==> config.mk <==
export PLATFORM = asap7
export DESIGN_NAME = apb_regfile
export DESIGN_NICKNAME = d
export VERILOG_FILES = /design/src/rtl/apb_regfile.sv
export SDC_FILE = /design/constraint.sdc
export NUM_CORES = 1
export LEC_CHECK = 0
export ABC_CLOCK_PERIOD_IN_PS = 456
export BUFFER_PORTS_ARGS = -buffer_cell BUFx2_ASAP7_75t_R
export CAP_MARGIN = 20
export CORE_MARGIN = 0.5
export CORE_UTILIZATION = 50
export CORNER = WC
export CTS_CLUSTER_DIAMETER = 50
export DETAILED_ROUTE_END_ITERATION = 8
export GPL_ROUTABILITY_DRIVEN = 1
export GPL_TIMING_DRIVEN = 0
export PLACE_DENSITY = 0.74
export REMOVE_ABC_BUFFERS = 1
export SLEW_MARGIN = 10
export SYNTH_ARGS = -nofsm -noshare
export SYNTH_HDL_FRONTEND = slang
export SYNTH_SLANG_ARGS = --single-unit
==> constraint.sdc <==
# times in ps, capacitances in fF
create_clock -name PCLK -period 456 [get_ports PCLK]
set_input_delay 45.6 -clock PCLK [delete_from_list [all_inputs] [get_ports PCLK]]
set_output_delay 45.6 -clock PCLK [all_outputs]
set_load 0.5 [all_outputs]
==> src/rtl/apb_regfile.sv <==
// APB4 completer with a small bank of byte-strobed read/write registers.
// Define APB_REGFILE_WAIT_STATES_EN to insert WAIT_CYCLES wait states per transfer.
module apb_regfile #(
    parameter int unsigned ADDR_WIDTH  = 8,
    parameter int unsigned DATA_WIDTH  = 32,
    parameter int unsigned NUM_REGS    = 8,
    parameter int unsigned WAIT_CYCLES = 2
) (
    input  logic                    PCLK,
    input  logic                    PRESETn,
    input  logic                    PSEL,
    input  logic                    PENABLE,
    input  logic                    PWRITE,
    input  logic [ADDR_WIDTH-1:0]   PADDR,
    input  logic [DATA_WIDTH-1:0]   PWDATA,
    input  logic [DATA_WIDTH/8-1:0] PSTRB,
    output logic [DATA_WIDTH-1:0]   PRDATA,
    output logic                    PREADY,
    output logic                    PSLVERR
);

    localparam int unsigned IW = ADDR_WIDTH - 2;
    localparam int unsigned NB = DATA_WIDTH / 8;

    typedef enum logic {
        IDLE,
        ACCESS
    } state_e;

    state_e                state_q, state_d;
    logic [IW-1:0]         idx_q, idx_d;
    logic                  write_q, write_d;
    logic                  err_q, err_d;
    logic [DATA_WIDTH-1:0] regs_q [NUM_REGS];
    logic [DATA_WIDTH-1:0] regs_d [NUM_REGS];

    logic [IW-1:0]         paddr_idx;
    logic                  paddr_err;
    logic                  setup;
    logic                  ready;
    logic                  done;
    logic                  cnt_zero;
    logic [DATA_WIDTH-1:0] rd_word;

    assign paddr_idx = PADDR[ADDR_WIDTH-1:2];
    assign paddr_err = (PADDR[1:0] != 2'b00) || (32'(paddr_idx) >= NUM_REGS);

    assign setup = PSEL && !PENABLE;
    assign ready = (state_q == ACCESS) && cnt_zero;
    assign done  = PSEL && PENABLE && ready;

`ifdef APB_REGFILE_WAIT_STATES_EN
    logic [3:0] cnt_q, cnt_d;

    assign cnt_zero = (cnt_q == 4'd0);

    always_comb begin
        cnt_d = cnt_q;
        if (state_q == IDLE) begin
            if (setup) begin
                cnt_d = 4'(WAIT_CYCLES);
            end
        end else if (!PSEL) begin
            cnt_d = 4'd0;
        end else if (!cnt_zero) begin
            cnt_d = cnt_q - 4'd1;
        end
    end

    always_ff @(posedge PCLK) begin
        if (!PRESETn) begin
            cnt_q <= 4'd0;
        end else begin
            cnt_q <= cnt_d;
        end
    end
`else
    // Without the counter every access phase is ready immediately.
    localparam int unsigned W_EFF = WAIT_CYCLES & 0;

    assign cnt_zero = (W_EFF == 0);
`endif

    always_comb begin
        state_d = state_q;
        idx_d   = idx_q;
        write_d = write_q;
        err_d   = err_q;
        unique case (state_q)
            IDLE: begin
                if (setup) begin
                    state_d = ACCESS;
                    idx_d   = paddr_idx;
                    write_d = PWRITE;
                    err_d   = paddr_err;
                end
            end
            ACCESS: begin
                if (!PSEL || done) begin
                    state_d = IDLE;
                end
            end
            default: state_d = IDLE;
        endcase
    end

    always_comb begin
        regs_d = regs_q;
        if (done && write_q && !err_q) begin
            for (int i = 0; i < NUM_REGS; i++) begin
                if (idx_q == IW'(i)) begin
                    for (int b = 0; b < NB; b++) begin
                        if (PSTRB[b]) begin
                            regs_d[i][8*b +: 8] = PWDATA[8*b +: 8];
                        end
                    end
                end
            end
        end
    end

    always_comb begin
        rd_word = '0;
        for (int i = 0; i < NUM_REGS; i++) begin
            if (idx_q == IW'(i)) begin
                rd_word = regs_q[i];
            end
        end
    end

    always_ff @(posedge PCLK) begin
        if (!PRESETn) begin
            state_q <= IDLE;
            idx_q   <= '0;
            write_q <= 1'b0;
            err_q   <= 1'b0;
            for (int i = 0; i < NUM_REGS; i++) begin
                regs_q[i] <= '0;
            end
        end else begin
            state_q <= state_d;
            idx_q   <= idx_d;
            write_q <= write_d;
            err_q   <= err_d;
            for (int i = 0; i < NUM_REGS; i++) begin
                regs_q[i] <= regs_d[i];
            end
        end
    end

    assign PREADY  = ready;
    assign PSLVERR = ready && err_q;
    assign PRDATA  = (ready && !write_q && !err_q) ? rd_word : '0;

endmodule

==> Word-level counts from Yosys, hierarchy flattened <==
Index checks and enable logic that the tools add are counted.
{ "totals": {"regBits": 265, "input_bits": 49, "output_inout_bits": 34, "elab_cells": 106} }
{ "op_classes": {"magnitude_cmp": 1, "eq_ne": 7, "n_mux": 12, "bitwise": 1, "n_reduce_logical": 49} }
{ "ops": {"columns": ["cell", "n"], "rows": [
  ["two-way mux 32 bit", 9],
  ["AND reduction 3 bit", 32],
  ["== test 6 x 3 -> 1 bit (second input constant)", 4],
  ["== test 6 x 2 -> 1 bit (second input constant)", 2],
  ["logical AND 1 bit", 8],
  ["== test 6 x 1 -> 1 bit (second input constant)", 1],
  [">= comparator 6 x 4 -> 1 bit (second input constant)", 1],
  ["zero test 6 bit", 1],
  ["zero test 1 bit", 4],
  ["logical OR 1 bit", 2],
  ["two-way mux 1 bit", 2],
  ["case mux 1 bit (2 select lines)", 1],
  ["AND reduction 2 bit", 1],
  ["nonzero test 2 bit", 1],
  ["NOT 1 bit", 1]
]} }

==> Depth between registers and ports, before layout <==
Gate-level depths: netlist of run 1.
{ "logic_depth": {"depth_word": 10, "mapped_depth": 8, "mapped_depth_nobuf": 4} }

==> Worst setup path before layout of run 1 <==
Ideal clock, no wire load.
{ "synth_timing": {"path_kind": "register to output", "start": "reg idx_q[2]", "end": "out PRDATA[11]", "t_arrival_ps": 364.9, "required_ps": 410.4, "setup_slack_ps": 45.5, "stages_incl_launch_ff": 7, "n_path_buf": 2, "cell_sequence": "DFFHQNx1 > INVx2 > AND5x2 > BUFx6f > BUFx2 > AO22x1 > OA31x2"} }
{ "synth_via": {"elab_chain_cells": 10, "elab_cells_between_ends": 17, "classes_between": "eq/ne: 7; mux: 9; reduce/logical: 1"} }
{ "synth_rtl": {"columns": ["element", "line_no", "text"], "rows": [
  ["start, declared", "31", "logic [IW-1:0] idx_q, idx_d;"],
  ["start signal, assigned", "142", "idx_q <= idx_d;"],
  ["zero test 6 bit", "125", "if (idx_q == IW'(i)) begin"],
  ["two-way mux 32 bit (7 in a row)", "125", null],
  ["two-way mux 32 bit (*)", "125", null],
  ["two-way mux 32 bit (*)", "153", "assign PRDATA = (ready && !write_q && !err_q) ? rd_word : '0;"],
  ["end, declared", "17", "output logic [DATA_WIDTH-1:0] PRDATA,"]
]} }
Every way passes the cells marked *; elsewhere a longest branch is shown, timed or not.

==> Worst setup path after layout of run 1 <==
{ "layout_timing": {"start": "reg idx_q[5]", "end": "out PRDATA[24]"} }
The elaborated chain is that of the path after synthesis.

==> results of run 1 <==
## kinds of logic after synthesis
| logic type | count (synthesis) |
|---|---|
| AND/OR/NAND/NOR | 192 |
| AO/OA/AOI/OAI | 648 |
| flip-flops | 265 |
| buffers and inverters | 672 |
## report_power, final
group / internal, uW / total (uW) / switching [uW]
registers: 544 / 547 / 2.16
logic: 64.6 / 148 / 80.2
clock network: 243 / 443 / 200
total: 852 / 1140 / 282
## per-layer routing
metal | global-route usage | vias up | share of wire
M4 | 0.03415 | 196 | 0.15
M6 | 0 | 0 | 0
M1 | - | 6022 | -
M7 | 0 | - | 0
M2 | 0.3051 | 9003 | 0.32
M3 | 0.2628 | 1620 | 0.50
M5 | 0.04322 | 0 | 0.034
## critical path: stages, from the launching register on
cell and delay, ps:
DFFHQNx1 92, AND3x4 55, BUFx12f 28, BUFx12f 25, BUFx12f 27, BUFx12f 28, BUFx12f 28, AND5x1 37
OR4x1 64, OA31x2 40, BUFx3 27
## stage by stage
step / hold slack, ps / power [uW] / util / cells / setup TNS [ps]
after floorplan: 48.46 / 600.1 / - / 1367 / -87984
after global placement: 92.64 / 631.3 / 0.4528 / 1601 / -152296
final: 7.380 / 1139 / 0.5721 / 1967 / -9213
after global routing: -0.8280 / 1158 / 0.5721 / 1967 / -10420
after CTS: 4.239 / 1115 / 0.5552 / 1932 / -5561
after detailed placement: 92.37 / 644.0 / 0.4799 / 1673 / -46621
## area by class of cell
class                   instances  area, sq um  area share
multi-input cells             851        96.78      0.3996
flip-flops and latches        265        77.32      0.3193
repair buffers                371        43.35      0.1790
inverters                     262        11.71     0.04834
clock buffers                  57        7.800     0.03221
well taps                     152        4.432     0.01830
repair inverters                5       0.4957    0.002047
clock inverters                 4       0.2916    0.001204
## sequential cells by signal (all words and copies together), names as in the netlist
name,count
err_q,1
state_q,1
regs_q,256
write_q,1
idx_q,6
## cells in the mapped netlist (2+ instances only)
| master | number | area share |
|---|---|---|
| AND4x2 | 2 | 0.0011 |
| DFFHQNx1 | 265 | 0.36 |
| NAND2x2 | 9 | 0.0061 |
| AOI21x1 | 33 | 0.018 |
| AND4x1 | 38 | 0.018 |
| AND2x2 | 3 | 0.0012 |
| OA31x2 | 32 | 0.033 |
| OR4x1 | 32 | 0.015 |
| BUFx6f | 16 | 0.011 |
| AND5x2 | 2 | 0.0027 |
| AND5x1 | 32 | 0.017 |
| AO22x2 | 2 | 0.0014 |
| AO22x1 | 62 | 0.038 |
| BUFx4f | 6 | 0.0033 |
| BUFx3 | 101 | 0.041 |
| OA211x2 | 263 | 0.14 |
| AND3x4 | 2 | 0.0019 |
| BUFx12f | 2 | 0.0024 |
| BUFx2 | 285 | 0.097 |
| AND3x1 | 35 | 0.014 |
| NOR2x1 | 2 | 0.00082 |
| AO21x1 | 255 | 0.10 |
| INVx1 | 260 | 0.053 |
| NAND2x1 | 31 | 0.013 |
## what timing repair did
action | CTS | global route
setup buffers | 92 | 29
hold buffers | 88 | 1
hold endpoints to repair | 265 | 1
endpoints found under the setup margin | 288 | 267
gates cloned | 19 | 10
pin swaps | 61 | 76
resized for setup | 181 | 90
## worst paths after layout
| check | endpoint | slack [ps] |
|---|---|---|
| setup / recovery | PRDATA[24] | -186 |
| hold / removal | idx_q[2]$_SDFFE_PN0P_ | 7 |
| setup reg to reg | regs_q[200]$_SDFFE_PN0P_ | -58 |
| hold reg to reg | regs_q[148]$_SDFFE_PN0P_ | 111 |
==> summary.md, run 1 <==
| Metric | Value |
|---|---|
| Status | finished, violations left |
| Failing checks | setup timing |
| Detail Route M3 WL | 2785 um |
| Main combinational cell family by area after synthesis | compound AO/OA/AOI/OAI gates |
| First-pass GRT wire length | 8037 um |
| Crit end category | primary output |
| Crit. Startpoint | idx_q[5]$_SDFFE_PN0P_ |
| Rows | 76 |
| Max FO, Critical Path | 7 |
| Reg-to-reg startpoint | idx_q[5]$_SDFFE_PN0P_ |
| Fmax achieved | 1.557 GHz |
| WP data required | around 400 ps |
| Largest net degree at the start of global routing | 102 |
| Rel. slew slack | 0.3902 |
| Simple-gate share of the synthesized area | 0.09389 |
| Fraction of the mapped netlist area in adder cells | 0 |
| Sink Count | 265 |
| H-tree depth | 2 |
| WS Path Type | flop to primary output |
| Root buffer cell | BUFx4 |
| Post-route DRC | 0 |
| CTS Buf Count | 35 |
| Fillcell total | 1861 |
| Post-Route WL | 5617 um |
| Routed M4 length | 832 um |
| Worst reg2reg path depth | 11 |
| Via count | around 17000 |
| Max_cap viols | 0 |
| Worst hold path type | input pin to flop |
| Diodes inserted | 0 |
| PnR worst setup slack | -186.3 ps |
| Ports | 83 |
| Avg Cell Area, Syn | 0.1207 sq um |
| Starting DRT DRC Count | about 450 |
| TritonCTS clock tree | built |
| Die area | between 400 and 500 sq um |
| Minimum clock period | 642.3 ps |
| Initial Utilization | 0.5066 |
| Fin area | 242.2 sq um |
| DP Worst Slack | -329.5 ps |
| NumNets Final | 1840 |
| DIE HEIGHT | 21.71 um |
| Dpl hpwl | 2811 um |
| ANT nets after route | 0 |
| Crit path launch type | flop |
| P per Cell Area | about 4700 nW/um^2 |
| Ratio of cells with drive above 1 in the final layout | 0.4496 |
| Final setup viols | 225 |
| Mapped cell area | 214.4 sq um |
| Max rail drop VDD | about 0.0020 V |
| Wirelength per Cell | 2.856 um |
| CTS max path bufs | 3 |
| Commonest non-fill, non-tap cells in the layout | 263 x OA211x2, 262 x DFFHQNx1, 259 x INVx1 |
| Worst hold path cell count | 4 |
| Final slew viol count | 0 |
| Most common cell after layout, fill and taps aside | OA211x2 |
| XOR/XNOR Fraction of Synth Area | 0 |
| Synth Register Bits | 265 |
| M2 wire length | 1805 um |
| RSZ-0062 raised after global routing | true |
| RD Place Congestion | between 0.5 and 0.6 |
| Compound-Gate Fraction of Synth Area | 0.3374 |
| Yosys cell types | 31 |
| Crit path arrival time | 597 ps |
| Clock Pin Slew Worst Setup and Hold Paths | 23 ps |
| Seq/Total Area, Yosys | 0.3603 |
| Final cycle utilization of the critical path | 1.409 |
| Area Overhead vs Synth | 12.93% |
| Final Skew | approximately 11 ps |
| Static leakage | 3.995 uW |
| Pre-Repair DR Iteration Count | 4 |
| Slew @ Worst Pin | a little under 200 ps |
| Min-delay src | PADDR[4] |
| Final Hold Viols | 0 |
| Gr usage total | 0.1320 |
| YS warnings | 1 |
| Drt via density | about 8.6 |
| Grt ovf | 0 |
| Asr flop ratio synth | 0 |
| Core area | 423.3 sq um |
| Most used flip-flop cell after synthesis | DFFHQNx1 |
| Mapped Cells | 1777 |
| DIE WIDTH | roughly 22 um |
| IO buf count | around 80 |
| Cell Area, Placed | 203.1 sq um |
| Vias in the first global route | ~15000 |
| Skew-Pair Late Insertion Delay | 141 ps |
(Power assumes the default switching activity.)
==> run 2: changes to the inputs <==
--- a/config.mk
+++ b/config.mk
@@ -5,6 +5,7 @@
 export SDC_FILE = /design/constraint.sdc
 export NUM_CORES = 1
 export LEC_CHECK = 0
+export ABC_AREA = 1
 export ABC_CLOCK_PERIOD_IN_PS = 456
 export BUFFER_PORTS_ARGS = -buffer_cell BUFx2_ASAP7_75t_R
 export CAP_MARGIN = 20
@@ -17,7 +18,8 @@
 export GPL_TIMING_DRIVEN = 0
 export PLACE_DENSITY = 0.74
 export REMOVE_ABC_BUFFERS = 1
-export SLEW_MARGIN = 10
+export SETUP_SLACK_MARGIN = 50.0
+export SLEW_MARGIN = 0
 export SYNTH_ARGS = -nofsm -noshare
 export SYNTH_HDL_FRONTEND = slang
 export SYNTH_SLANG_ARGS = --single-unit
==> run 2 against run 1 <==
Net effect:
- hold slack worse by 4.1 ps
- critical path depth is 2 higher
- the flow still finishes with violations (setup timing)
- utilization rose by 5.9 points
==> summary.md, run 2 <==
| Metric | Value |
|---|---|
| Largest net degree at the start of global routing | 44 |
| Ratio of cells with drive above 1 in the final layout | 0.2825 |
| Status | finished, violations left |
| Vias in the first global route | roughly 15000 |
| Final slew viol count | 0 |
| Diodes inserted | 0 |
| Seq/Total Area, Yosys | 0.3393 |
| Rel. slew slack | 0.4402 |
| DIE HEIGHT | ~22 um |
| WS Path Type | flop to primary output |
| Wirelength per Cell | 2.482 um |
| Skew-Pair Late Insertion Delay | 124 ps |
| Dpl hpwl | 3222 um |
| ANT nets after route | 0 |
| Final Skew | between 10 and 15 ps |
| Post-layout util | 0.6307 |
| Most common cell in the netlist | AOI21x1 |
| Slew @ Worst Pin | ~180 ps |
| Grt ovf | 0 |
| Area share of the leading cell type in the synthesized netlist | 0.3393 |
| Max rail drop VDD | around 0.0035 V |
| Final cycle utilization of the critical path | 1.330 |
| Minimum clock period | between 600 and 700 ps |
| TritonCTS clock tree | built |
| Mapped Cells | between 1500 and 2000 |
| Final Hold Viols | 0 |
| Yosys cell types | 28 |
| Pre-Repair DR Iteration Count | 4 |
| Total power | 1180 uW |
| Synth area leaders | DFFHQNx1 34%, AOI21x1 16%, NAND3x1 14% |
| Root buffer cell | BUFx8 |
| Die area | 499.2 sq um |
| Post-Route WL | approximately 5500 um |
| Top cells by instance count after synthesis | 320 x AOI21x1, 265 x DFFHQNx1, 264 x INVx1 |
| Sink Count | 265 |
| H-tree depth | 1 |
| Crit path launch type | flop |
| DIE WIDTH | 22.34 um |
| Ports | 83 |
| Crit path arrival time | between 500 and 600 ps |
| Fin area | about 280 sq um |
| Most used flip-flop cell after synthesis | DFFHQNx1 |
| Largest regs | regs_q x256, idx_q x6 |
| DP Worst Slack | -253.5 ps |
| Core area | about 450 sq um |
| YS warnings | 1 |
| Max FFs per register | 256 |
| Max FO, Critical Path | 8 |
| Mapped cell area | 227.8 sq um |
| Worst hold path type | input pin to flop |
| Asr flop ratio synth | 0 |
| RD Place Congestion | roughly 0.52 |
| Via count | 17220 |
| Worst reg2reg path depth | 15 |
| WP data required | 410 ps |
| Post-route DRC | 0 |
| Max_cap viols | 0 |
| Rows | 78 |
| PnR worst setup slack | -150.4 ps |
| Fmax achieved | 1.649 GHz |
| Avg Cell Area, Syn | around 0.13 sq um |
| Starting DRT DRC Count | 387 |
| Clock Pin Slew Worst Setup and Hold Paths | between 20 and 25 ps |
| RSZ-0062 raised after global routing | true |
| Initial Utilization | 0.5083 |
| NumNets Final | 2111 |
| First-pass GRT wire length | about 8000 um |
| Cell taking the most area after synthesis | DFFHQNx1 |
| Worst hold path cell count | 4 |
| CTS Buf Count | 17 |
| WHS | 3.282 ps |
| Synth Register Bits | 265 |
| Static leakage | 4.079 uW |
| Final setup viols | 256 |
| Cell Area, Placed | 240.3 sq um |
| CTS max path bufs | 3 |
| Area Overhead vs Synth | 24.09% |
| Commonest non-fill, non-tap cells in the layout | 320 x AOI21x1, 264 x DFFHQNx1, 259 x INVx1 |
| IO buf count | a little over 80 |
| P per Cell Area | 4176 nW/um^2 |
| Drt via density | 7.733 |
| Crit end category | primary output |
| Failing checks | setup timing |
| Gr usage total | 0.1256 |
| Most common cell after layout, fill and taps aside | AOI21x1 |
| Register name with the most flops | regs_q |
run 2: cell count changes in the layout (fill, tap and decap cells not counted), sizes merged, moves of 34 or more:
cell,previous run,this run
AND3,44,3
AND4,40,0
AND5,34,0
AO21,255,96
AO22,64,0
AOI21,33,320
BUF,428,471
NAND3,1,200
NOR2,2,43
OA21,1,37
OA211,263,5
OAI21,0,192
OR3,1,96
run 2: timing repair:
action,in CTS,in global routing
endpoints found under the hold margin,136,4
pin swaps,72,59
setup endpoints to repair,288,288
resized for setup,165,29
cloned,13,2
hold buffers,85,4
setup buffers,92,101
run 2: final timing paths:
path / from / end / slack (ps)
max: idx_q[1]$_SDFFE_PN0P_ / PRDATA[17] / -150
min: PWDATA[15] / regs_q[111]$_SDFFE_PN0P_ / 3
max reg2reg: idx_q[4]$_SDFFE_PN0P_ / regs_q[158]$_SDFFE_PN0P_ / -114
min reg2reg: regs_q[123]$_SDFFE_PN0P_ / regs_q[123]$_SDFFE_PN0P_ / 77
run 2: routing by layer:
layer	up-vias	track usage	routed length (um)	share of wire
M7	-	0	13	0.0024
M6	6	0	1	0.00018
M5	6	0.01735	108	0.020
M4	106	0.02410	653	0.12
M3	1188	0.2602	2815	0.51
M2	9518	0.3068	1936	0.35
M1	6398	-	-	-
run 2: critical path, stage by stage, from the launching register on:
cell and delay (ps):
DFFHQNx2 114, BUFx6f 41, NOR3x2 23, BUFx12f 31, BUFx12f 21, NAND2x2 16
BUFx16f 35, BUFx12f 28, BUFx16f 34, OAI21x1 15, AOI21x1 22, AOI21x1 24
BUFx3 28
run 2: cell type report:
type	count	area (sq um)
sequential	265	77.29
multi-input combinational	1062	128.1
timing repair buffer	445	53.10
tap	156	4.549
clock inverter	2	0.3937
clock buffer	26	6.692
fill	1979	165.5
inverter	271	12.51
run 2: per-stage QoR:
step           std cells  setup TNS, ps
2_1_floorplan       1594        -164936
3_3_place_gp        1832        -327409
3_5_place_dp        1902         -35737
4_1_cts             2120         -12458
5_1_grt             2227         -14864
6_report            2227         -11814
run 2: report_power, final:
group          internal, uW  switching [uW]  total [uW]
Sequential              544            1.51         547
Clock                   241             198         439
Combinational          80.1             111         195
run 2: cell families after synthesis:
group,synth area share
compound gates,0.3182
buf+inv,0.1116
simple gates,0.2308
flops,0.3393
==> run 3: changes to the inputs <==
--- a/config.mk
+++ b/config.mk
@@ -12,6 +12,7 @@
 export CORE_MARGIN = 0.5
 export CORE_UTILIZATION = 50
 export CORNER = WC
+export CTS_BUF_LIST = BUFx16f_ASAP7_75t_R
 export CTS_CLUSTER_DIAMETER = 50
 export DETAILED_ROUTE_END_ITERATION = 8
 export GPL_ROUTABILITY_DRIVEN = 1
==> run 3 against run 2 <==
Net effect:
- the run still ends with setup timing unresolved
- sequential cell count did not move
- combinational power barely moved
- clock skew fell by 1.6 ps
- clock power fell by 4%
- setup slack improved by 17 ps
- hold slack improved by 7.2 ps
==> summary.md, run 3 (same netlist as run 2, synthesis figures left out) <==
| Metric | Value |
|---|---|
| Crit path arrival time | 544 ps |
| Crit. Startpoint | idx_q[4]$_SDFFE_PN0P_ |
| Ports | 83 |
| Crit path capture | PRDATA[30] |
| Switching Power | 315.3 uW |
| Worst reg2reg path depth | 16 |
| Final cycle utilization of the critical path | 1.293 |
| Switching Fraction | 0.2719 |
| Minimum clock period | 589.8 ps |
| Final Skew | ~9.3 ps |
| Final Non-Filler Cells | around 2200 |
| PnR worst setup slack | -133.8 ps |
| Most common cell after layout, fill and taps aside | AOI21x1 |
| Fin area | ~290 sq um |
| Crit path launch type | flop |
| Final slew viol count | 0 |
| Skew-Pair Late Insertion Delay | 99 ps |
| RSZ-0062 raised after global routing | true |
| Gr usage total | 0.1226 |
| Area Overhead vs Synth | 25.41% |
| Via count | 17530 |
| Cell Int Power | roughly 840 uW |
| Wirelength per Cell | about 2.6 um |
| Max rail drop VDD | between 0.003 and 0.004 V |
| Final Hold Viols | 0 |
| WP data required | between 400 and 500 ps |
| Dpl hpwl | 3222 um |
| Rel. slew slack | 0.4507 |
| Sequential power share | 0.471 |
| Die area | 499.2 sq um |
| Commonest non-fill, non-tap cells in the layout | 320 x AOI21x1, 264 x DFFHQNx1, 260 x INVx1 |
| NumNets Final | 2110 |
| Comb pwr share | 0.167 |
| Core area | 448.1 sq um |
| FF-to-FF setup slack | -107 ps |
| Post-layout util | 0.6374 |
| Drt via density | 7.876 |
| CTS max path bufs | 3 |
| Fmax achieved | 1.695 GHz |
| Final setup viols | 238 |
| Grt ovf | 0 |
| Clock Pin Slew Worst Setup and Hold Paths | about 24 ps |
| Pre-Repair DR Iteration Count | 4 |
| Max FO, Critical Path | 4 |
| Cell Area, Placed | 240.3 sq um |
| Part of the power in the clock network | 0.362 |
| WHS | around 11 ps |
| Reg-to-reg startpoint | idx_q[1]$_SDFFE_PN0P_ |
| Largest regs | regs_q x256, idx_q x6 |
| P per Cell Area | 4061 nW/um^2 |
| Post-route DRC | 0 |
| WS Path Type | flop to primary output |
| Initial Utilization | 0.5083 |
| DIE HEIGHT | 22.34 um |
| ANT nets after route | 0 |
| CTS Buf Count | 17 |
| Root buffer cell | BUFx16f |
| Worst hold path type | input pin to flop |
| DIE WIDTH | 22.34 um |
| Max_cap viols | 0 |
| Placed insts | 1902 |
| Rows | 78 |
| Fillcell total | about 1900 |
| RD Place Congestion | ~0.52 |
| TritonCTS clock tree | built |
| Multi-input logic area | roughly 130 sq um |
| Vias in the first global route | between 10000 and 15000 |
| Status | finished, violations left |
| First-pass GRT wire length | 7919 um |
| IO buf count | 82 |
| Storage cell area | 77.29 sq um |
| Sink Count | roughly 270 |
| Reg2reg end | regs_q[94]$_SDFFE_PN0P_ |
| H-tree depth | 1 |
| Register name with the most flops | regs_q |
| Crit end category | primary output |
| Largest net degree at the start of global routing | 44 |
| Worst hold path cell count | 3 |
| Ratio of cells with drive above 1 in the final layout | 0.2836 |
| Post-Route WL | 5850 um |
| Static leakage | around 4.2 uW |
| Diodes inserted | 0 |
| Slew @ Worst Pin | 175.8 ps |
| Starting DRT DRC Count | 298 |
| Max FFs per register | 256 |
| Failing checks | setup timing |
run 3: cell count changes in the layout (fill, tap and decap cells not counted), moves of 4 or more:
cell     change
BUFx2       -34
BUFx6f      +10
BUFx12f      +9
INVx2        +7
BUFx4f       +5
BUFx10       -4
BUFx16f      +4
BUFx3        +4
NAND3x1      -4
NAND3x2      +4
run 3: cell type report:
class                   count  area share
clock inverters            10    0.002961
clock buffers              18     0.02021
repair buffers            443      0.1954
flip-flops and latches    265      0.2706
inverters                 271     0.04416
well taps                 156     0.01593
multi-input cells        1063      0.4508
run 3: what timing repair did:
| action | 4_1_cts | 5_1_grt |
|---|---|---|
| pin swaps | 74 | 94 |
| endpoints found under the hold margin | 132 | 0 |
| endpoints found under the setup margin | 288 | 288 |
| gates cloned | 10 | 12 |
| gates resized for setup | 127 | 129 |
| hold buffers | 41 | 0 |
| setup buffers | 90 | 143 |
run 3: how the worst min path moves through the flow:
stage	endpoint	slack [ps]	start
global placement	regs_q[196]$_SDFFE_PN0P_	78	regs_q[196]$_SDFFE_PN0P_
global route	idx_q[3]$_SDFFE_PN0P_	8	PADDR[5]
finish	idx_q[3]$_SDFFE_PN0P_	11	PADDR[5]
CTS	state_q$_SDFF_PN0_	6	PENABLE
floorplan	regs_q[100]$_SDFFE_PN0P_	46	PRESETn
detailed placement	regs_q[235]$_SDFFE_PN0P_	78	regs_q[235]$_SDFFE_PN0P_
run 3: critical path, stage by stage, from the launching register on:
cell      delay, ps
DFFHQNx1         94
NAND2x2          35
NOR3x2           35
BUFx12f          33
BUFx12f          24
BUFx3            29
BUFx12f          27
BUFx3            29
NAND3x1          27
NAND2x1          27
NOR2x1           28
AOI21x1          24
BUFx3            31
run 3: stage by stage:
step,TNS [ps],power [uW],setup WS (ps)
floorplan,-164936,649.0,-810.9
CTS,-17759,1142,-120.3
global route,-13356,1180,-146.1
finish,-10117,1160,-133.8
global placement,-327409,710.7,-1814
detailed placement,-35737,712.6,-253.5
run 3: layer usage:
layer / up-vias / global-route usage / wire (um)
M3: 1317 / 0.2522 / 2982
M2: 9675 / 0.3017 / 1972
M6: 5 / 0 / 4
M1: 6393 / - / -
M5: 5 / 0.01879 / 137
M7: - / 0 / 17
M4: 136 / 0.02186 / 735
run 3: power groups by stage:
| stage | logic, uW | registers [uW] | clock network, uW |
|---|---|---|---|
| after global placement | 146 | 565 | 0 |
| after global routing | 199 | 546 | 435 |
| final | 193 | 547 | 420 |
| after CTS | 177 | 547 | 418 |
| after detailed placement | 147 | 565 | 0 |
| after floorplan | 83.9 | 565 | 0 |
